**config.mk**
```make
export PLATFORM = asap7
export DESIGN_NAME = twos_to_signmag_serial
export DESIGN_NICKNAME = d
export VERILOG_FILES = /design/src/rtl/twos_to_signmag_serial_pkg.sv /design/src/rtl/serial_inc_cell.sv /design/src/rtl/twos_to_signmag_serial.sv
export SDC_FILE = /design/constraint.sdc
export NUM_CORES = 1
export LEC_CHECK = 0
export BUFFER_PORTS_ARGS = -buffer_cell BUFx2_ASAP7_75t_R
export CORE_MARGIN = 2.5
export CORE_UTILIZATION = 40
export CORNER = WC
export CTS_CLUSTER_SIZE = 12
export DETAILED_ROUTE_END_ITERATION = 7
export GPL_TIMING_DRIVEN = 0
export HOLD_SLACK_MARGIN = 3.0
export SLEW_MARGIN = 20
export SYNTH_ARGS = -nofsm -noshare
export SYNTH_HDL_FRONTEND = slang
export SYNTH_HIERARCHICAL = 1
export SYNTH_MINIMUM_KEEP_SIZE = 0
export SYNTH_SLANG_ARGS = --single-unit
```
**constraint.sdc**
```tcl
# times in ps, capacitances in fF
create_clock -name clk -period 640 [get_ports clk]
set_input_delay 96 -clock clk [delete_from_list [all_inputs] [get_ports clk]]
set_output_delay 96 -clock clk [all_outputs]
set_load 5 [all_outputs]
```
**src/rtl/twos_to_signmag_serial_pkg.sv**
```systemverilog
// Shared definitions for the serial two's-complement to sign-magnitude converter.
// Holds the FSM state encoding and the default operand width.
package twos_to_signmag_serial_pkg;

    localparam int DEFAULT_WIDTH = 4;

    typedef enum logic [1:0] {
        IDLE = 2'd0,
        CONV = 2'd1,
        DONE = 2'd2
    } state_t;

endpackage

```
**src/rtl/serial_inc_cell.sv**
```systemverilog
// One bit of invert-and-increment: mag = ~op + carry, rippling the carry.
// Purely combinational; the top reuses a single instance across bit positions.
module serial_inc_cell (
    input  logic op_bit,
    input  logic carry_in,
    output logic mag_bit,
    output logic carry_out
);

    assign mag_bit   = (~op_bit) ^ carry_in;
    assign carry_out = (~op_bit) & carry_in;

endmodule

```
**src/rtl/twos_to_signmag_serial.sv**
```systemverilog
// Serial two's-complement to sign-magnitude converter, one magnitude bit per cycle.
// Negative operands walk bits 0..WIDTH-2 through a single serial_inc_cell.
module twos_to_signmag_serial
    import twos_to_signmag_serial_pkg::*;
#(
    parameter int WIDTH = DEFAULT_WIDTH
) (
    input  logic             clk,
    input  logic             rst,
    input  logic             start,
    input  logic [WIDTH-1:0] din,
    output logic             busy,
    output logic             done,
    output logic [WIDTH-1:0] dout,
    output logic             ovf
);

    localparam int              CNT_W = $clog2(WIDTH);
    localparam logic [CNT_W-1:0] LAST = CNT_W'(WIDTH - 2);

    state_t           state;
    state_t           state_next;
    logic [WIDTH-1:0] op;
    logic [CNT_W-1:0] cnt;
    logic             carry;
    logic [WIDTH-2:0] mag;
    logic [WIDTH-2:0] mag_full;
    logic             mag_bit;
    logic             carry_out;
    logic             last_bit;

    assign last_bit = (cnt == LAST);

    serial_inc_cell u_cell (
        .op_bit    (op[cnt]),
        .carry_in  (carry),
        .mag_bit   (mag_bit),
        .carry_out (carry_out)
    );

    // Magnitude including the bit being produced this cycle, so the final
    // result can be loaded on the same edge that leaves CONV.
    always_comb begin
        mag_full      = mag;
        mag_full[cnt] = mag_bit;
    end

    always_ff @(posedge clk or posedge rst) begin
        if (rst) state <= IDLE;
        else     state <= state_next;
    end

    always_comb begin
        state_next = state;
        case (state)
            IDLE:    if (start) state_next = din[WIDTH-1] ? CONV : DONE;
            CONV:    if (last_bit) state_next = DONE;
            DONE:    state_next = IDLE;
            default: state_next = IDLE;
        endcase
    end

    always_comb begin
        busy = (state != IDLE);
        done = (state == DONE);
    end

    // Results land on the edge entering DONE, so dout/ovf are valid with done.
    always_ff @(posedge clk or posedge rst) begin
        if (rst) begin
            op    <= '0;
            cnt   <= '0;
            carry <= 1'b0;
            mag   <= '0;
            dout  <= '0;
            ovf   <= 1'b0;
        end else begin
            case (state)
                IDLE: begin
                    if (start) begin
                        op    <= din;
                        cnt   <= '0;
                        carry <= 1'b1;
                        mag   <= '0;
                        if (!din[WIDTH-1]) begin
                            dout <= din;
                            ovf  <= 1'b0;
                        end
                    end
                end
                CONV: begin
                    mag   <= mag_full;
                    carry <= carry_out;
                    cnt   <= cnt + CNT_W'(1);
                    if (last_bit) begin
                        // Carry out of the top magnitude bit means din was the most-negative value.
                        ovf  <= carry_out;
                        dout <= carry_out ? '1 : {1'b1, mag_full};
                    end
                end
                default: ;
            endcase
        end
    end

endmodule
```
==> run_results.csv <==
group,metric,value,unit
sta,relSlewSlack,30.9,%
power_and_ir_drop,power_frac_clock,8.5,%
power_and_ir_drop,p_total,145,uW
placed_design,dp_hpwl,206,um
critical_path,critPathMaxFanout,9,
critical_path,setup.worst_path.start_class,"register",
clocking,numCtsBuffers,3,
sta,tightestPinTransition,221,ps
layout,layout.nets,137,
routing,routed_wl,259,um
critical_path,critPathRequiredTime,678,ps
critical_path,critPathKind,"register to register",
clocking,cts_hold_buf,0,
power_and_ir_drop,power.internal,85.2,uW
clocking,cts_resized,0,
routing,wl_m3,132,um
power_and_ir_drop,p_seq_share,31.8,%
layout,drive_gt1_share,34.9,%
floorplanning,core_area,33.4,um2
run,drv_cap,0,
yosys,synth_xor_area_share,1.24,%
routing,vias_per_cell,5.50,
sta,period_needed,458,ps
layout,final_common_cell,"BUFx2",
floorplanning,dieArea,120,um2
yosys,yosys-top-cells-area,"DFFASRHQNx1 46%, AO21x1 6.8%, AND3x1 4.3%",
run_status,status,"completed",
yosys,synth.cell_area,14.1,um2
power_and_ir_drop,p_switching,59.7,uW
critical_path,worstRegToRegCells,9,
layout,n_antenna_cell,0,
clocking,clk_pin_slew,44,ps
clocking,root_buffer,"BUFx2",
power_and_ir_drop,leakage,157,nW
worst_hold_path,hold_class,"input pin to register",
clocking,clk_latency,65,ps
critical_path,worst_path_max_delay_cell,"DFFASRHQNx1",
critical_path,path_cells,"BUFx2, INVx1, OAI21x1, AO21x1, INVx2, AND2x4, AND3x1, AO221x1, OA22x2",
sta,hold_viol,0,
routing,drc_errors,0,
power_and_ir_drop,switching_share,41.1,%
yosys,avgSynthCellArea,0.147,um2
layout,area_delta_synth_final,22.4,%
floorplanning,initial_core_util,42.4,%
yosys,synth_comb_area_leader,"compound AO/OA/AOI/OAI gates",
global_routing,grt_use_total,2.82,%
routing,first_pass_iters,2,
floorplanning,pin_count,14,
yosys,ys_ff_latch,17,
sta,setup_tns,0,ps
sta,fin_skew,5.03,ps
floorplanning,rows,21,
yosys,synth_top_area_cell,"DFFASRHQNx1",
routing,routedLengthm2,91,um
placed_design,portBuffers,13,
clocking,cts_buffer_depth,2,
layout,layout_common_cells,"19 x BUFx2, 17 x DFFASRHQNx1, 17 x TIEHIx1",
global_routing,grt_max_degree,18,
clocking,clock_sinks,17,
yosys,yosys.area_share.simple,17.3,%
yosys,synthCells,96,
yosys,ys_async_sr_fraction,100,%
critical_path,max_stage_delay,93,ps
yosys,synth_top_area_share,45.6,%
sta,timing.fmax,2190,MHz
routing,ant_nets,0,
yosys,ys_types,29,
power_and_ir_drop,powerDensity,8380,nW/um2
sta,period_share,71.5,%
global_routing,grt_pass1_wl,444,um
routing,routedWlPerCell,1.51,um
power_and_ir_drop,vdd_drop_max,0.00415,V
clocking,cts_tree,"done",
clocking,cts_max_level,1,
global_routing,grt_pass1_vias,904,
placed_design,globalplace.congestion,0.446,
routing,wl_m4,18,um
floorplanning,die_h,10.9,um
worst_hold_path,holdPathStages,2,
yosys,synth_seq_area_share,45.6,%
routing,drt_iter0_drc,10,
sta,rsz0062_at_grt,"false",
floorplanning,die_w,10.9,um
yosys,yosys.area_share.adder,0,%
clocking,cts_setup_buffers,0,
global_routing,gr-total-overflow,0,
routing,num_vias,941,
sta,setup_violations,0,
yosys,synth_compound_area_share,24.3,%
critical_path,arrival,496,ps
yosys,synth_top_flop_cell,"DFFASRHQNx1",
power_and_ir_drop,p_comb_share,59.8,%
sta,slew_violations,0,
critical_path,end_kind,"register",
yosys,yosysWarnings,33,
metal layers:
metal  part of all wire [%]  vias to the layer above  track usage (%)
M7                        0                        -                0
M6                        0                        0                0
M5                      6.2                        0             1.34
M4                      6.9                       14             1.32
M3                       51                       37             5.53
M2                       35                      525             5.56
M1                        -                      365                -
final timing paths:
path,start,endpoint,slack [ps]
min reg2reg,mag[0],mag[0],81
min,din[2],op[2],61
min in group asynchronous,rst,dout[1],79
max,cnt[1],dout[1],182
max reg2reg,cnt[1],dout[1],182
max in group asynchronous,rst,mag[0],513
power by group through the flow:
stage | Clock [mW] | Combinational, mW | Sequential, mW
2_1_floorplan | 0 | 0.0751 | 0.0460
3_3_place_gp | 0 | 0.0871 | 0.0467
3_5_place_dp | 0 | 0.0874 | 0.0470
4_1_cts | 0.0127 | 0.0877 | 0.0462
5_1_grt | 0.0136 | 0.0918 | 0.0469
6_report | 0.0123 | 0.0867 | 0.0461
worst max-delay path: cells and delay by family, from the launching register on:
kind	cells	cell delay, ps
compound gates	4	141
buf+inv	3	115
flops	1	93
simple gates	2	80
synthesized netlist by cell type (2+ instances only):
master / n
AO221x1: 2
OAI21x1: 3
DFFASRHQNx1: 17
OA21x2: 5
AND3x1: 7
OA211x2: 2
AO21x1: 11
AOI21x1: 2
AND2x2: 3
BUFx2: 2
BUFx6f: 2
INVx1: 14
OA22x2: 3
NAND2x1: 7
OR2x2: 2
area by class of cell:
cell class | instances | area, um2
Inverter | 17 | 0.889
Fill cell | 196 | 16.1
Clock buffer | 4 | 0.292
Timing Repair Buffer | 13 | 0.948
Tap cell | 42 | 1.22
Buffer | 5 | 0.700
Sequential cell | 17 | 6.44
Multi-Input combinational cell | 56 | 6.07
Tie cell | 17 | 0.744
flip-flops by register name (all words and copies together), names as in the netlist:
| name | count |
|---|---|
| carry | 1 |
| cnt | 2 |
| dout | 4 |
| mag | 3 |
| op | 4 |
| ovf | 1 |
| state | 2 |
kinds of logic (layout without fill, tap and decap cells):
group                  count (synthesis)  after routing
AO/OA/AOI/OAI                         31             31
AND/OR/NAND/NOR                       24             24
flip-flops                            17             17
buffers and inverters                 22             39
XOR/XNOR                               1              1
other                                  1             17
per-stage QoR:
| stage | cell area, um2 | utilization [%] | cells | setup WS [ps] | hold slack [ps] |
|---|---|---|---|---|---|
| 2_1_floorplan | 14.8 | - | 112 | 219 | 79.5 |
| 3_3_place_gp | 17.0 | 51.0 | 167 | 194 | 83.3 |
| 3_5_place_dp | 17.0 | 51.0 | 167 | 190 | 82.9 |
| 4_1_cts | 17.3 | 51.9 | 171 | 182 | 58.9 |
| 5_1_grt | 17.3 | 51.9 | 171 | 164 | 55.7 |
| 6_report | 17.3 | 51.9 | 171 | 182 | 61.1 |
(Power assumes the default switching activity.)
